==> config.mk <==
export PLATFORM = ihp-sg13g2
export DESIGN_NAME = upower_decode_stage_flat
export DESIGN_NICKNAME = d
export VERILOG_FILES = /design/src/rtl/upower_decode_stage_pkg.sv /design/src/rtl/upower_decode_stage_if.sv /design/src/rtl/upower_decode_stage_field_decode.sv /design/src/rtl/upower_decode_stage.sv /design/src/flat_wrapper.sv
export SDC_FILE = /design/constraint.sdc
export NUM_CORES = 1
export LEC_CHECK = 0
export ABC_CLOCK_PERIOD_IN_PS = 2000
export BUFFER_PORTS_ARGS = -buffer_cell sg13g2_buf_1
export CORE_MARGIN = 25
export CORE_UTILIZATION = 55
export DETAILED_ROUTE_END_ITERATION = 7
export PLACE_DENSITY = 0.87
export SYNTH_ARGS = -nofsm -noshare
export SYNTH_HDL_FRONTEND = slang
export SYNTH_SLANG_ARGS = --single-unit
==> constraint.sdc <==
create_clock -name clk -period 2 [get_ports clk]
set_clock_uncertainty 0.15 [all_clocks]
set_input_delay 0.2 -clock clk [delete_from_list [all_inputs] [get_ports clk]]
set_output_delay 0.2 -clock clk [all_outputs]
set_load 0.005 [all_outputs]
==> src/rtl/upower_decode_stage_pkg.sv <==
// ============================================================================
// upower_pkg : formats, opcode constants, decoded bundle, classifier helper
// Rev 1.0
// ============================================================================
`default_nettype none

package upower_pkg;

    typedef enum logic [2:0] {
        FMT_ILL = 3'd0,
        FMT_XO  = 3'd1,
        FMT_X   = 3'd2,
        FMT_B   = 3'd3,
        FMT_I   = 3'd4,
        FMT_D   = 3'd5,
        FMT_DS  = 3'd6
    } fmt_e;

    localparam logic [5:0] C_OP_XFAM = 6'd31;
    localparam logic [5:0] C_OP_B    = 6'd19;
    localparam logic [5:0] C_OP_I    = 6'd18;
    localparam logic [5:0] C_OP_DS0  = 6'd58;
    localparam logic [5:0] C_OP_DS1  = 6'd62;

    localparam logic [9:0] C_XOX_AND  = 10'd28;
    localparam logic [9:0] C_XOX_NAND = 10'd476;
    localparam logic [9:0] C_XOX_OR   = 10'd444;
    localparam logic [9:0] C_XOX_XOR  = 10'd316;
    localparam logic [9:0] C_XOX_EXTS = 10'd986;

    localparam logic [8:0] C_XOXO_ADD  = 9'd266;
    localparam logic [8:0] C_XOXO_SUBF = 9'd40;

    typedef struct packed {
        fmt_e        fmt;
        logic        illegal;
        logic [5:0]  opcode;
        logic [4:0]  rs;
        logic [4:0]  rt;
        logic [4:0]  bo;
        logic [4:0]  bi;
        logic [15:0] si;
        logic [13:0] ds;
        logic [9:0]  xox;
        logic [8:0]  xoxo;
        logic        aa;
        logic [1:0]  xods;
    } bundle_t;

    function automatic fmt_e classify(input logic [31:0] instr);
        logic [5:0] op;
        logic [9:0] xox;
        logic [8:0] xoxo;
        op   = instr[31:26];
        xox  = instr[10:1];
        xoxo = instr[9:1];
        if (op == C_OP_XFAM && (xox == C_XOX_AND || xox == C_XOX_NAND ||
                                xox == C_XOX_OR  || xox == C_XOX_XOR  ||
                                xox == C_XOX_EXTS))
            return FMT_X;
        if (op == C_OP_XFAM && (xoxo == C_XOXO_ADD || xoxo == C_XOXO_SUBF))
            return FMT_XO;
        if (op == C_OP_B)
            return FMT_B;
        if (op == C_OP_I)
            return FMT_I;
        case (op)
            6'd14, 6'd15, 6'd24, 6'd26, 6'd28, 6'd32, 6'd34,
            6'd36, 6'd37, 6'd38, 6'd40, 6'd42, 6'd44: return FMT_D;
            default: ;
        endcase
        if (op == C_OP_DS0 || op == C_OP_DS1)
            return FMT_DS;
        return FMT_ILL;
    endfunction

endpackage

`default_nettype wire

==> src/rtl/upower_decode_stage_if.sv <==
// ============================================================================
// upower_decode_stage_if : input handshake and decoded-bundle output bus
// Rev 1.0
// ============================================================================
`default_nettype none

interface upower_decode_stage_if
    import upower_pkg::*;
#(
    parameter int PC_W = 64
) ();
    logic            in_valid;
    logic            in_ready;
    logic [31:0]     in_instr;
    logic [PC_W-1:0] in_pc;
    logic            out_valid;
    logic            out_ready;
    fmt_e            out_fmt;
    logic            out_illegal;
    logic [PC_W-1:0] out_pc;
    logic [5:0]      out_opcode;
    logic [4:0]      out_rs;
    logic [4:0]      out_rt;
    logic [4:0]      out_bo;
    logic [4:0]      out_bi;
    logic [15:0]     out_si;
    logic [13:0]     out_ds;
    logic [9:0]      out_xox;
    logic [8:0]      out_xoxo;
    logic            out_aa;
    logic [1:0]      out_xods;

    // master: the decode stage itself
    modport master (
        input  in_valid, in_instr, in_pc, out_ready,
        output in_ready, out_valid, out_fmt, out_illegal, out_pc, out_opcode,
               out_rs, out_rt, out_bo, out_bi, out_si, out_ds, out_xox,
               out_xoxo, out_aa, out_xods
    );

    modport slave (
        output in_valid, in_instr, in_pc, out_ready,
        input  in_ready, out_valid, out_fmt, out_illegal, out_pc, out_opcode,
               out_rs, out_rt, out_bo, out_bi, out_si, out_ds, out_xox,
               out_xoxo, out_aa, out_xods
    );
endinterface

`default_nettype wire

==> src/rtl/upower_decode_stage_field_decode.sv <==
// ============================================================================
// upower_field_decode : combinational classifier and field gater
// Rev 1.0
// ============================================================================
`default_nettype none

module upower_field_decode
    import upower_pkg::*;
(
    input  wire logic [31:0] instr,
    output bundle_t          bundle
);

    fmt_e fmt;

    always_comb begin
        fmt            = classify(instr);
        bundle         = '0;
        bundle.fmt     = fmt;
        bundle.opcode  = instr[31:26];
        // Fields foreign to a format are forced to zero so the ALU can key off them
        case (fmt)
            FMT_X, FMT_XO, FMT_B, FMT_D, FMT_DS: begin
                bundle.rt   = instr[25:21];
                bundle.bo   = instr[25:21];
                bundle.rs   = instr[20:16];
                bundle.bi   = instr[20:16];
                bundle.aa   = instr[1];
                bundle.xods = instr[1:0];
            end
            default: ;
        endcase
        case (fmt)
            FMT_X:   bundle.xox  = instr[10:1];
            FMT_XO:  bundle.xoxo = instr[9:1];
            FMT_D:   bundle.si   = instr[15:0];
            FMT_DS:  bundle.ds   = instr[15:2];
            FMT_ILL: bundle.illegal = 1'b1;
            default: ;
        endcase
    end

endmodule

`default_nettype wire

==> src/rtl/upower_decode_stage.sv <==
// ============================================================================
// upower_decode_stage : registered decode stage with 2-entry skid buffer
// Rev 1.0
// ============================================================================
`default_nettype none

module upower_decode_stage
    import upower_pkg::*;
#(
    parameter int PC_W  = 64,
    parameter int CNT_W = 32
) (
    input  wire logic               clk,
    input  wire logic               rst_n,
    input  wire logic               flush,
    upower_decode_stage_if.master   bus,
    output logic [CNT_W-1:0]        dec_count,
    output logic [15:0]             ill_count
);

    bundle_t         dec_bundle;
    bundle_t         main_q, main_d, skid_q, skid_d;
    logic [PC_W-1:0] main_pc_q, main_pc_d, skid_pc_q, skid_pc_d;
    logic            main_valid_q, main_valid_d, skid_valid_q, skid_valid_d;
    logic            in_ready_q, in_ready_d;
    logic [CNT_W-1:0] dec_count_q, dec_count_d;
    logic [15:0]     ill_count_q, ill_count_d;
    logic            in_fire, out_fire;

    upower_field_decode u_field_decode (
        .instr  (bus.in_instr),
        .bundle (dec_bundle)
    );

    always_comb begin
        main_d       = main_q;
        main_pc_d    = main_pc_q;
        main_valid_d = main_valid_q;
        skid_d       = skid_q;
        skid_pc_d    = skid_pc_q;
        skid_valid_d = skid_valid_q;
        dec_count_d  = dec_count_q;
        ill_count_d  = ill_count_q;

        in_fire  = bus.in_valid & in_ready_q & ~flush;
        out_fire = main_valid_q & bus.out_ready;

        if (flush) begin
            main_valid_d = 1'b0;
            skid_valid_d = 1'b0;
        end else if (!main_valid_q || bus.out_ready) begin
            // in_ready_q is "skid empty", so a full skid never coincides with in_fire
            if (skid_valid_q) begin
                main_d       = skid_q;
                main_pc_d    = skid_pc_q;
                main_valid_d = 1'b1;
                skid_valid_d = 1'b0;
            end else if (in_fire) begin
                main_d       = dec_bundle;
                main_pc_d    = bus.in_pc;
                main_valid_d = 1'b1;
            end else begin
                main_valid_d = 1'b0;
            end
        end else if (in_fire) begin
            skid_d       = dec_bundle;
            skid_pc_d    = bus.in_pc;
            skid_valid_d = 1'b1;
        end

        in_ready_d = ~skid_valid_d;

        if (out_fire) begin
            dec_count_d = dec_count_q + 1'b1;
            if (main_q.illegal && ill_count_q != 16'hFFFF)
                ill_count_d = ill_count_q + 16'd1;
        end
    end

    always_ff @(posedge clk or negedge rst_n) begin
        if (!rst_n) begin
            main_q       <= '0;
            main_pc_q    <= '0;
            main_valid_q <= 1'b0;
            skid_q       <= '0;
            skid_pc_q    <= '0;
            skid_valid_q <= 1'b0;
            in_ready_q   <= 1'b1;
            dec_count_q  <= '0;
            ill_count_q  <= '0;
        end else begin
            main_q       <= main_d;
            main_pc_q    <= main_pc_d;
            main_valid_q <= main_valid_d;
            skid_q       <= skid_d;
            skid_pc_q    <= skid_pc_d;
            skid_valid_q <= skid_valid_d;
            in_ready_q   <= in_ready_d;
            dec_count_q  <= dec_count_d;
            ill_count_q  <= ill_count_d;
        end
    end

    assign bus.in_ready    = in_ready_q;
    assign bus.out_valid   = main_valid_q;
    assign bus.out_fmt     = main_q.fmt;
    assign bus.out_illegal = main_q.illegal;
    assign bus.out_pc      = main_pc_q;
    assign bus.out_opcode  = main_q.opcode;
    assign bus.out_rs      = main_q.rs;
    assign bus.out_rt      = main_q.rt;
    assign bus.out_bo      = main_q.bo;
    assign bus.out_bi      = main_q.bi;
    assign bus.out_si      = main_q.si;
    assign bus.out_ds      = main_q.ds;
    assign bus.out_xox     = main_q.xox;
    assign bus.out_xoxo    = main_q.xoxo;
    assign bus.out_aa      = main_q.aa;
    assign bus.out_xods    = main_q.xods;
    assign dec_count       = dec_count_q;
    assign ill_count       = ill_count_q;

endmodule

`default_nettype wire

==> src/flat_wrapper.sv <==
// flat-port wrapper written by rule: the top's interface ports become plain ports
module upower_decode_stage_flat import upower_pkg::*;
#(
    parameter int PC_W  = 64,
    parameter int CNT_W = 32
)
  (clk, rst_n, flush, dec_count, ill_count, bus_in_valid, bus_in_instr, bus_in_pc, bus_out_ready, bus_in_ready, bus_out_valid, bus_out_fmt, bus_out_illegal, bus_out_pc, bus_out_opcode, bus_out_rs, bus_out_rt, bus_out_bo, bus_out_bi, bus_out_si, bus_out_ds, bus_out_xox, bus_out_xoxo, bus_out_aa, bus_out_xods);
  upower_decode_stage_if #(.PC_W(PC_W)) bus_i ();
  input  wire logic clk;
  input  wire logic rst_n;
  input  wire logic flush;
  output logic [CNT_W-1:0] dec_count;
  output logic [15:0] ill_count;
  input wire logic [$bits(bus_i.in_valid)-1:0] bus_in_valid;
  input wire logic [$bits(bus_i.in_instr)-1:0] bus_in_instr;
  input wire logic [$bits(bus_i.in_pc)-1:0] bus_in_pc;
  input wire logic [$bits(bus_i.out_ready)-1:0] bus_out_ready;
  output wire logic [$bits(bus_i.in_ready)-1:0] bus_in_ready;
  output wire logic [$bits(bus_i.out_valid)-1:0] bus_out_valid;
  output wire logic [$bits(bus_i.out_fmt)-1:0] bus_out_fmt;
  output wire logic [$bits(bus_i.out_illegal)-1:0] bus_out_illegal;
  output wire logic [$bits(bus_i.out_pc)-1:0] bus_out_pc;
  output wire logic [$bits(bus_i.out_opcode)-1:0] bus_out_opcode;
  output wire logic [$bits(bus_i.out_rs)-1:0] bus_out_rs;
  output wire logic [$bits(bus_i.out_rt)-1:0] bus_out_rt;
  output wire logic [$bits(bus_i.out_bo)-1:0] bus_out_bo;
  output wire logic [$bits(bus_i.out_bi)-1:0] bus_out_bi;
  output wire logic [$bits(bus_i.out_si)-1:0] bus_out_si;
  output wire logic [$bits(bus_i.out_ds)-1:0] bus_out_ds;
  output wire logic [$bits(bus_i.out_xox)-1:0] bus_out_xox;
  output wire logic [$bits(bus_i.out_xoxo)-1:0] bus_out_xoxo;
  output wire logic [$bits(bus_i.out_aa)-1:0] bus_out_aa;
  output wire logic [$bits(bus_i.out_xods)-1:0] bus_out_xods;
  assign bus_i.in_valid = bus_in_valid;
  assign bus_i.in_instr = bus_in_instr;
  assign bus_i.in_pc = bus_in_pc;
  assign bus_i.out_ready = bus_out_ready;
  assign bus_in_ready = bus_i.in_ready;
  assign bus_out_valid = bus_i.out_valid;
  assign bus_out_fmt = bus_i.out_fmt;
  assign bus_out_illegal = bus_i.out_illegal;
  assign bus_out_pc = bus_i.out_pc;
  assign bus_out_opcode = bus_i.out_opcode;
  assign bus_out_rs = bus_i.out_rs;
  assign bus_out_rt = bus_i.out_rt;
  assign bus_out_bo = bus_i.out_bo;
  assign bus_out_bi = bus_i.out_bi;
  assign bus_out_si = bus_i.out_si;
  assign bus_out_ds = bus_i.out_ds;
  assign bus_out_xox = bus_i.out_xox;
  assign bus_out_xoxo = bus_i.out_xoxo;
  assign bus_out_aa = bus_i.out_aa;
  assign bus_out_xods = bus_i.out_xods;
  upower_decode_stage #(.PC_W(PC_W), .CNT_W(CNT_W)) u_core (.clk(clk), .rst_n(rst_n), .flush(flush), .bus(bus_i), .dec_count(dec_count), .ill_count(ill_count));
endmodule
==> After elaboration in Yosys (flattened, before gate mapping) <==
Index checks and enable logic that the tools add are counted.
{ "op_classes": {"add_sub_neg": 2, "n_eq_ne": 31, "n_mux": 52, "bitwise_logic": 6, "n_reduce_logical": 19} }
{ "ops": {"columns": ["cell", "count"], "rows": [
  ["two-way mux 82 bit", 2],
  ["two-way mux 64 bit", 2],
  ["== test 6 bit (second input constant)", 10],
  ["two-way mux 3 bit", 14],
  ["== test 6 x 5 -> 1 bit (second input constant)", 6],
  ["adder 32 x 1 -> 32 bit (second input constant)", 1],
  ["== test 10 x 9 -> 1 bit (second input constant)", 3],
  ["two-way mux 1 bit", 29],
  ["two-way mux 20 bit", 1],
  ["adder 16 x 1 -> 16 bit (second input constant)", 1],
  ["two-way mux 16 bit", 1],
  ["inequality test 16 bit (second input constant)", 1],
  ["two-way mux 14 bit", 1],
  ["OR reduction 13 bit", 1],
  ["== test 6 x 4 -> 1 bit (second input constant)", 2],
  ["== test 10 bit (second input constant)", 1],
  ["== test 10 x 5 -> 1 bit (second input constant)", 1],
  ["two-way mux 10 bit", 1],
  ["== test 9 x 6 -> 1 bit (second input constant)", 1],
  ["== test 9 bit (second input constant)", 1],
  ["two-way mux 9 bit", 1],
  ["logical OR 1 bit", 7],
  ["== test 3 x 2 -> 1 bit (second input constant)", 2],
  ["== test 3 bit (second input constant)", 2],
  ["10 further kinds", 18]
]} }
{ "word_totals": {"regBits": 343, "input_bits": 101, "out_inout_bits": 196, "word_cells": 143} }

==> Depth between registers and ports, before layout <==
Gate-level depths: netlist of run 1.
{ "depth": {"word_depth": 33, "mapped_depth": 8, "ltp_nobuf": 5} }

==> Modules after synthesis <==
From an unflattened synthesis of run 1, not the netlist that was laid out.
{ "hier_totals": {"cells_unflattened": 1475, "area_unflattened_um2": 28333.6} }
{ "modules_own_cells": {"columns": ["module", "instances", "cells_each", "area_per_inst_um2", "seq_area_each_um2"], "rows": [
  ["upower_decode_stage", 1, 1313, 26776.9, 16803.2],
  ["upower_field_decode", 1, 162, 1556.7, 0.0]
]} }

==> Worst setup path before layout of run 1 <==
No wires, ideal clock.
{ "synth_timing": {"path_type": "register -> register", "startpoint": "register u_core.main_valid_q, in the netlist u_core.bus.out_valid", "endpoint": "register u_core.dec_count_q[28], in the netlist u_core.dec_count[28]", "setup_time_ps": 123, "arrival_ps": 1168, "required_ps": 1727, "path_slack_ps": 560, "path_stages_with_launch": 7, "n_path_buf": 1, "synth_period_minus_slack_ps": 1440, "path_cell_list": "dfrbpq_1 -> and4_1 -> buf_8 -> nand3_1 -> nor4_2 -> nand4_1 -> xnor2_1"} }
{ "synth_between": {"elab_chain_len": 1} }
{ "synth_rtl": {"columns": ["element", "line_no", "source"], "rows": [
  ["from (decl)", "upower_decode_stage.sv:24", "logic main_valid_q, main_valid_d, skid_valid_q, skid_valid_d;"],
  ["from (signal assigned)", "upower_decode_stage.sv:94", "main_valid_q <= main_valid_d;"],
  ["bitwise AND 1 bit", "upower_decode_stage.sv:46", "out_fire = main_valid_q & bus.out_ready;"],
  ["to (signal assigned)", "upower_decode_stage.sv:99", "dec_count_q <= dec_count_d;"],
  ["to (decl)", "upower_decode_stage.sv:26", "logic [CNT_W-1:0] dec_count_q, dec_count_d;"]
]} }
No other way between the ends.
A chain may end at the register's enable or synchronous reset.

==> Worst setup path after layout of run 1 <==
{ "layout_timing": {"startpoint": "input port bus_in_instr[31]", "endpoint": "register u_core.main_q (netlist bit u_core.bus.out_bo[1])"} }
{ "layout_between": {"elab_chain_len": 19, "word_cells_on_any_way": 64, "classes_between": "eq/ne: 23; mux: 36; reduce/logical: 5"} }
{ "layout_rtl": {"columns": ["element", "line_no", "source"], "rows": [
  ["from (decl)", "flat_wrapper.sv:15", "input wire logic [$bits(bus_i.in_instr)-1:0] bus_in_instr;"],
  ["== test 6 x 5 -> 1 bit / == test 6 bit (equally long branches)", "upower_decode_stage_pkg.sv:57, upower_decode_stage_pkg.sv:61, upower_decode_stage_pkg.sv:72", null],
  ["logical AND 1 bit / logical OR 1 bit (equally long branches)", "upower_decode_stage_pkg.sv:61, upower_decode_stage_pkg.sv:72", null],
  ["two-way mux 3 bit / two-way mux 1 bit (equally long branches) (2 in a row)", "upower_decode_stage_pkg.sv:61, upower_decode_stage_pkg.sv:72", null],
  ["two-way mux 3 bit / two-way mux 1 bit (equally long branches)", "upower_decode_stage_pkg.sv:63, upower_decode_stage_pkg.sv:67", null],
  ["two-way mux 3 bit / two-way mux 1 bit (equally long branches)", "upower_decode_stage_pkg.sv:65", "if (op == C_OP_I)"],
  ["two-way mux 3 bit / two-way mux 1 bit (equally long branches)", "upower_decode_stage_pkg.sv:67, upower_decode_stage_pkg.sv:63", null],
  ["two-way mux 3 bit / two-way mux 1 bit (equally long branches)", "upower_decode_stage_pkg.sv:72, upower_decode_stage_pkg.sv:61", null],
  ["two-way mux 3 bit", "upower_decode_stage_pkg.sv:74", "return FMT_ILL;"],
  ["[... 2 more ...]", null, null],
  ["two-way mux 3 bit", "upower_decode_stage_pkg.sv:65", null],
  ["two-way mux 3 bit", "upower_decode_stage_pkg.sv:63", "if (op == C_OP_B)"],
  ["two-way mux 3 bit *", "upower_decode_stage_pkg.sv:61", "if (op == C_OP_XFAM && (xoxo == C_XOXO_ADD || xoxo == C_XOXO_SUBF))"],
  ["== test 3 bit, or another cell as far along", "upower_decode_stage_field_decode.sv:22", "case (fmt)"],
  ["OR reduction 5 bit *", "upower_decode_stage_field_decode.sv:22", null],
  ["two-way mux 20 bit *", "upower_decode_stage_field_decode.sv:22", null],
  ["two-way mux 82 bit *", "upower_decode_stage.sv:58", "end else if (in_fire) begin"],
  ["two-way mux 82 bit *", "upower_decode_stage.sv:53", "if (skid_valid_q) begin"],
  ["to (signal assigned)", "upower_decode_stage.sv:92", "main_q <= main_d;"],
  ["to (decl)", "upower_decode_stage.sv:22", "bundle_t main_q, main_d, skid_q, skid_d;"]
]} }
Every way passes the cells marked *; elsewhere a longest branch is shown, timed or not. The select of a mux whose other input is x is not followed.

==> results.toml, run 1 <==
[clock_network]
cts-buffers-inserted = 47
h-tree-depth = 3
clk_latency_ns = 0.31
cts_root_buf = "buf_8"
cts_sinks = 303
post-cts-setup-buffers = 0
path_clk_slew_ns = 0.02
cts_tree = "built"
ctsResizeCount = 0
cts_buffer_depth = 3

[cells_and_area]
fin_nets = 1941
antenna_cells = 0
fill_cells = 1814
drive_above_1_share = 0.0451
syn_to_final_growth_pct = 25.1

[worst_setup_path]
startpoint_type = "primary input"
path_max_fanout = 8
critical_path_arrival_ns = 1.94
reg2reg_to = "u_core.dec_count[28]$_DFFE_PN0P_"
timing.rr.start = "u_core.bus.out_valid$_DFFE_PN0P_"
critPathCaptureType = "flip-flop"
rr_worst_depth = 5
reg2reg_slack_ns = 0.16
critPathLaunch = "bus_in_instr[31]"
crit_path_end = "u_core.bus.out_bo[1]$_DFFE_PN0P_"
crit_required_ns = 2.00
worstSetupPathType = "primary input to flip-flop"

[detailed_routing]
drt-metal2-wl_mm = 30.8
metal3_length_mm = 26.3
drc = 0
drtIter0Drc = 928
first_pass_iters = 4
viasPerCell = 6.45
metal4_length_mm = 3.03
wirelength_mm = 60.2
antenna_left = 0
dr_total_vias = 11869
wl_per_cell_um = 32.7

[power]
p_leak_nw = 1070
total_power_mw = 16.4
p_per_area_mw_per_mm2 = 528
max-vdd-ir-drop_v = 0.0170

[run_status]
outcome = "finished, final reports clean"

[synthesis]
yosysSeqAreaShare = 0.598
yosysUniqueCellTypes = 34
avgSynthCellArea_um2 = 18.8
synth.area.top_cells = "dfrbpq_1 60%, a21oi_1 7.0%, mux2_1 6.5%"
netlist.area_leader.share = 0.598
ys_ff_latch = 303
synth_top_cell_by_area = "dfrbpq_1"
syn_inst = 1322
syn-cell-area_mm2 = 0.0248
synthFlopType = "dfrbpq_1"
synth-warning-count = 1

[floorplanning]
boundaryPins = 297
die_y_um = 263
tap_cells = 0
num_rows = 55
die_area_mm2 = 0.0689
core_area_mm2 = 0.0440
dieWidth_um = 263
start_util = 0.564

[placement]
dp_hpwl_mm = 44.7
post-place-ws_ns = 0.155
place_congestion = 0.603
io_buffers = 290

[job]
maxCapViolations = 0

[grt]
antenna_found_initial = 0
first_global_vias = 12111
grt_max_degree = 9
grt_pass1_wl_mm = 90.4
grt-ovfl-total = 0
track_usage = 0.113

[sta]
setup_viol = 0
tightest_slew_ns = 0.472
hold_slack_ns = 0.0338
setup_ws_ns = 0.0630
final.setup.tns_ns = 0
period_minus_slack_ns = 1.94
slew-limit-headroom = 0.812
hold_violations = 0
min_period_over_period = 0.968
slew_violations = 0
drv_fanout = 0
rsz0062_at_grt = "no"
fmax_mhz = 516

[worst_hold_path]
worstHoldPathType = "primary input to flip-flop"
[worst min-delay path by stage]
stage / slack, ns / startpoint / endpoint / depth (start not counted)
after floorplan: 0.11 / u_core.skid_q[80]$_DFFE_PN0P_ / u_core.skid_q[80]$_DFFE_PN0P_ / 2
after global placement: 0.12 / u_core.dec_count[31]$_DFFE_PN0P_ / u_core.dec_count[31]$_DFFE_PN0P_ / 1
after detailed placement: 0.13 / u_core.bus.out_xoxo[3]$_DFFE_PN0P_ / u_core.bus.out_xoxo[3]$_DFFE_PN0P_ / 2
after CTS: 0.0004 / bus_in_instr[10] / u_core.skid_q[46]$_DFFE_PN0P_ / 3
after global routing: 0.007 / bus_in_instr[4] / u_core.skid_q[40]$_DFFE_PN0P_ / 3
final: 0.03 / bus_in_instr[10] / u_core.skid_q[46]$_DFFE_PN0P_ / 3
[cell type report]
type	instances	area [µm²]	area share
sequential	303	14800	0.478
multi-input combinational	853	8760	0.282
clock inverter	1	5.44	0.000175
inverter	43	234	0.00753
tie	6	43.5	0.00140
clock buffer	49	2030	0.0652
timing repair buffer	586	5150	0.166
[timing repair]
action	CTS	global route
hold endpoints to repair	166	0
setup endpoints to repair	0	1
hold buffers	86	0
[where the power goes]
part / internal [mW] / switching, mW / total, mW
combinational: 0.758 / 0.838 / 1.60
sequential: 9.46 / 0.399 / 9.86
clock: 3.23 / 1.74 / 4.97
[stage by stage]
| stage | std cells | util | area [µm²] |
|---|---|---|---|
| after CTS | 1841 | 0.706 | 31100 |
| after floorplan | 1327 | - | 24900 |
| after detailed placement | 1705 | 0.628 | 27600 |
| final | 1841 | 0.706 | 31100 |
| after global routing | 1841 | 0.706 | 31100 |
| after global placement | 1704 | 0.628 | 27600 |
[routing by layer]
metal,vias to the layer above,GRT usage,part of all wire
Metal2,5643,0.281,0.51
Metal4,0,0.00921,0.050
Metal1,5788,-,-
Metal5,-,0,0
Metal3,438,0.172,0.44
[Yosys cell counts (2+ instances only)]
master,count
a221oi_1,20
nand4_1,12
nor4_1,2
buf_2,10
nor3_1,8
or4_1,3
inv_1,43
and3_1,8
and4_1,8
xnor2_1,31
dfrbpq_1,303
a21oi_1,191
a21o_1,3
nand3_1,43
buf_1,103
nor2_1,113
nand2_1,94
buf_8,3
nand2b_1,8
or3_1,4
nor2b_1,16
o21ai_1,61
xor2_1,12
or2_1,3
nand3b_1,3
nor4_2,2
a22oi_1,31
and2_1,85
buf_4,6
mux2_1,89
[worst max-delay path, cell delays in order]
cell and delay [ns]:
dlygate4sd3_1 0.38, buf_1 0.10, buf_1 0.17, or3_1 0.15, nor2_1 0.07, or2_1 0.14
nor4_2 0.37, buf_2 0.24, a221oi_1 0.11
[sequential cells by signal (all words and copies together), names as in the netlist, 6 cells and up]
| signal | flops |
|---|---|
| u_core.bus.out_opcode | 6 |
| u_core.bus.out_ds | 14 |
| u_core.bus.out_si | 16 |
| u_core.skid_q | 62 |
| u_core.skid_pc_q | 64 |
| u_core.bus.out_xox | 7 |
| u_core.bus.out_pc | 64 |
| u_core.ill_count | 16 |
| u_core.dec_count | 32 |
[placed cells by master (no fill, tap or decap), types with 3 or more instances in the layout]
| master | instances |
|---|---|
| mux2_1 | 89 |
| xnor2_1 | 31 |
| nand4_1 | 12 |
| dlygate4sd3_1 | 86 |
| nand3b_1 | 3 |
| a22oi_1 | 31 |
| nand3_1 | 43 |
| a21o_1 | 3 |
| and4_1 | 8 |
| a221oi_1 | 20 |
| and2_1 | 85 |
| buf_16 | 40 |
| tielo | 6 |
| o21ai_1 | 61 |
| or4_1 | 3 |
| inv_1 | 44 |
| nor2b_1 | 16 |
| nor3_1 | 8 |
| nand2b_1 | 8 |
| nand2_1 | 94 |
| buf_2 | 23 |
| or2_1 | 3 |
| a21oi_1 | 191 |
| buf_8 | 13 |
| buf_1 | 471 |
| nor2_1 | 113 |
| xor2_1 | 12 |
| and3_1 | 8 |
| or3_1 | 4 |
| dfrbpq_1 | 303 |
[cells by family (layout without fill, tap and decap cells)]
logic type,Yosys count,after routing,synth area share
other,1,6,0.000292
and+or+nand+nor,414,414,0.143
AOI/OAI and AO/OA,307,307,0.119
xor gates and xnor gates,43,43,0.0251
DFF,303,303,0.598
muxes,89,89,0.0650
buffers and inverters,165,679,0.0495
No activity file was read; power rests on OpenSTA's default activity.
==> run 2: changes to the inputs <==
--- a/config.mk
+++ b/config.mk
@@ -11,6 +11,7 @@
 export CORE_UTILIZATION = 55
 export DETAILED_ROUTE_END_ITERATION = 7
 export PLACE_DENSITY = 0.87
+export RECOVER_POWER = 25
 export SYNTH_ARGS = -nofsm -noshare
 export SYNTH_HDL_FRONTEND = slang
 export SYNTH_SLANG_ARGS = --single-unit
==> run 2 against run 1 <==
Critical path depth stayed put. Sequential power about the same. Fmax down 0.24%. Critical endpoint unchanged. Die area stayed put. Critical path type unchanged. First-iteration DRC count rose by 1.8%. Global-route usage stayed put. Count of clock-buffer cells in the layout is the same. Highest routed layer unchanged. Largest cell class unchanged.
==> results.toml, run 2 (synthesis gave the netlist of run 1 again) <==
[worst_setup_path]
critical_path_depth = 9
max_stage_delay_ns = 0.38
critical_path_arrival_ns = 1.94
rr_worst_depth = 5
critPathLaunch = "bus_in_instr[31]"
path_buf_inv = 4
crit_chain = "dlygate4sd3_1 -> buf_1 -> buf_1 -> or3_1 -> nor2_1 -> or2_1 -> nor4_2 -> buf_2 -> a221oi_1"
critPathTopFamily = "buffers and inverters"
startpoint_type = "primary input"
timing.rr.start = "u_core.bus.out_valid$_DFFE_PN0P_"
worstSetupPathType = "primary input to flip-flop"
crit_required_ns = 2.00
path_max_fanout = 8
cpMostUsedCell = "buf_1"
critPathCaptureType = "flip-flop"
cp_slowest_cell = "dlygate4sd3_1"
reg2reg_slack_ns = 0.16

[placement]
dp_cells = 1705
dp_hpwl_mm = 44.7
io_buffers = 290
place_congestion = 0.603
post-place-ws_ns = 0.155

[grt]
grt_pass1_wl_mm = 90.4
antenna_found_initial = 0
grt-ovfl-total = 0
first_global_vias = 12111
track_usage = 0.113
grt_use_metal4 = 0.00921
top_usage_layer = "Metal2"
grt_max_degree = 9
grt_use_metal3 = 0.172
use_metal2 = 0.281

[worst_hold_path]
holdPathStages = 3
worstHoldPathType = "primary input to flip-flop"
hp-start = "bus_in_instr[4]"

[cells_and_area]
fill_cells = 1822
syn_to_final_growth_pct = 24.8
final_cells = 1841
fin_nets = 1941
final_cell_mix = "479 x buf_1, 303 x dfrbpq_1, 191 x a21oi_1"
final_core_util = 0.705
drive_above_1_share = 0.0407
antenna_cells = 0
final_common_cell = "buf_1"

[clock_network]
clk_latency_ns = 0.30
h-tree-depth = 3
post-cts-setup-buffers = 0
cts_tree = "built"
cts_root_buf = "buf_8"
cts_buffer_depth = 3
cts_sinks = 303
path_clk_slew_ns = 0.03
cts-buffers-inserted = 47

[detailed_routing]
wl_per_cell_um = 32.7
first_pass_iters = 4
antenna_left = 0
viasPerCell = 6.45
wirelength_mm = 60.2
metal3_length_mm = 26.4
dr_total_vias = 11875
drt-metal2-wl_mm = 30.7
drtIter0Drc = 945
metal4_length_mm = 3.10
drc = 0

[floorplanning]
boundaryPins = 297
die_area_mm2 = 0.0689
core_area_mm2 = 0.0440
num_rows = 55
tap_cells = 0
die_y_um = 263
dieWidth_um = 263
start_util = 0.564

[sta]
hold_violations = 0
setup_ws_ns = 0.0583
tightest_slew_ns = 0.455
min_period_over_period = 0.971
slew_violations = 0
rsz0062_at_grt = "no"
period_minus_slack_ns = 1.94
setup_viol = 0
slew-limit-headroom = 0.819
final.setup.tns_ns = 0
drv_fanout = 0
fmax_mhz = 515

[power]
max-vdd-ir-drop_v = 0.0169
p_per_area_mw_per_mm2 = 529
p_leak_nw = 1070
total_power_mw = 16.4

[run_status]
outcome = "finished, final reports clean"

[job]
maxCapViolations = 0
[run 2: changes by cell type in the layout (fill, tap and decap cells not counted)]
cell and delta:
buf_1 +8, buf_2 -4, buf_4 -2, buf_8 -2
[run 2: final timing paths]
check,end
worst max register to register,u_core.dec_count[28]$_DFFE_PN0P_
max in group asynchronous,u_core.skid_pc_q[5]$_DFFE_PN0P_
worst max-delay path,u_core.bus.out_bo[1]$_DFFE_PN0P_
worst min-delay path,u_core.skid_q[40]$_DFFE_PN0P_
worst min register to register,u_core.bus.out_xoxo[3]$_DFFE_PN0P_
min in group asynchronous,u_core.ill_count[3]$_DFFE_PN0P_
[run 2: worst reg2reg max path, delay by kind of cell, from the launching register on]
kind | cells | stage delay (ns)
simple gates | 4 | 1.19
flops | 1 | 0.24
xor+xnor | 1 | 0.14
[run 2: power by group]
| part | internal, mW | switching (mW) |
|---|---|---|
| combinational | 0.753 | 0.838 |
| clock | 3.23 | 1.73 |
| sequential | 9.46 | 0.400 |
[run 2: area by class of cell]
type | count | area [µm²] | area share
multi-input cells | 853 | 8760 | 0.282
tie cells | 6 | 43.5 | 0.00140
clock inverters | 1 | 5.44 | 0.000176
flip-flops and latches | 303 | 14800 | 0.479
repair buffers | 586 | 5100 | 0.164
clock buffers | 49 | 2030 | 0.0653
inverters | 43 | 234 | 0.00755
[run 2: repair_timing]
item,in CTS,in global routing
endpoints found under the hold margin,166,0
endpoints found under the setup margin,0,1
resized for setup,0,0
hold buffers,86,0
[run 2: stage by stage]
| stage | cell area [µm²] | hold WS, ns |
|---|---|---|
| global route | 31000 | 0.00711 |
| floorplan | 24900 | 0.111 |
| CTS | 31100 | 0.000376 |
| global placement | 27600 | 0.119 |
| finish | 31000 | 0.0363 |
| detailed placement | 27600 | 0.126 |
[run 2: metal layers]
metal	vias up	share of wire
Metal5	-	0
Metal4	0	0.051
Metal3	420	0.44
Metal2	5672	0.51
Metal1	5783	-
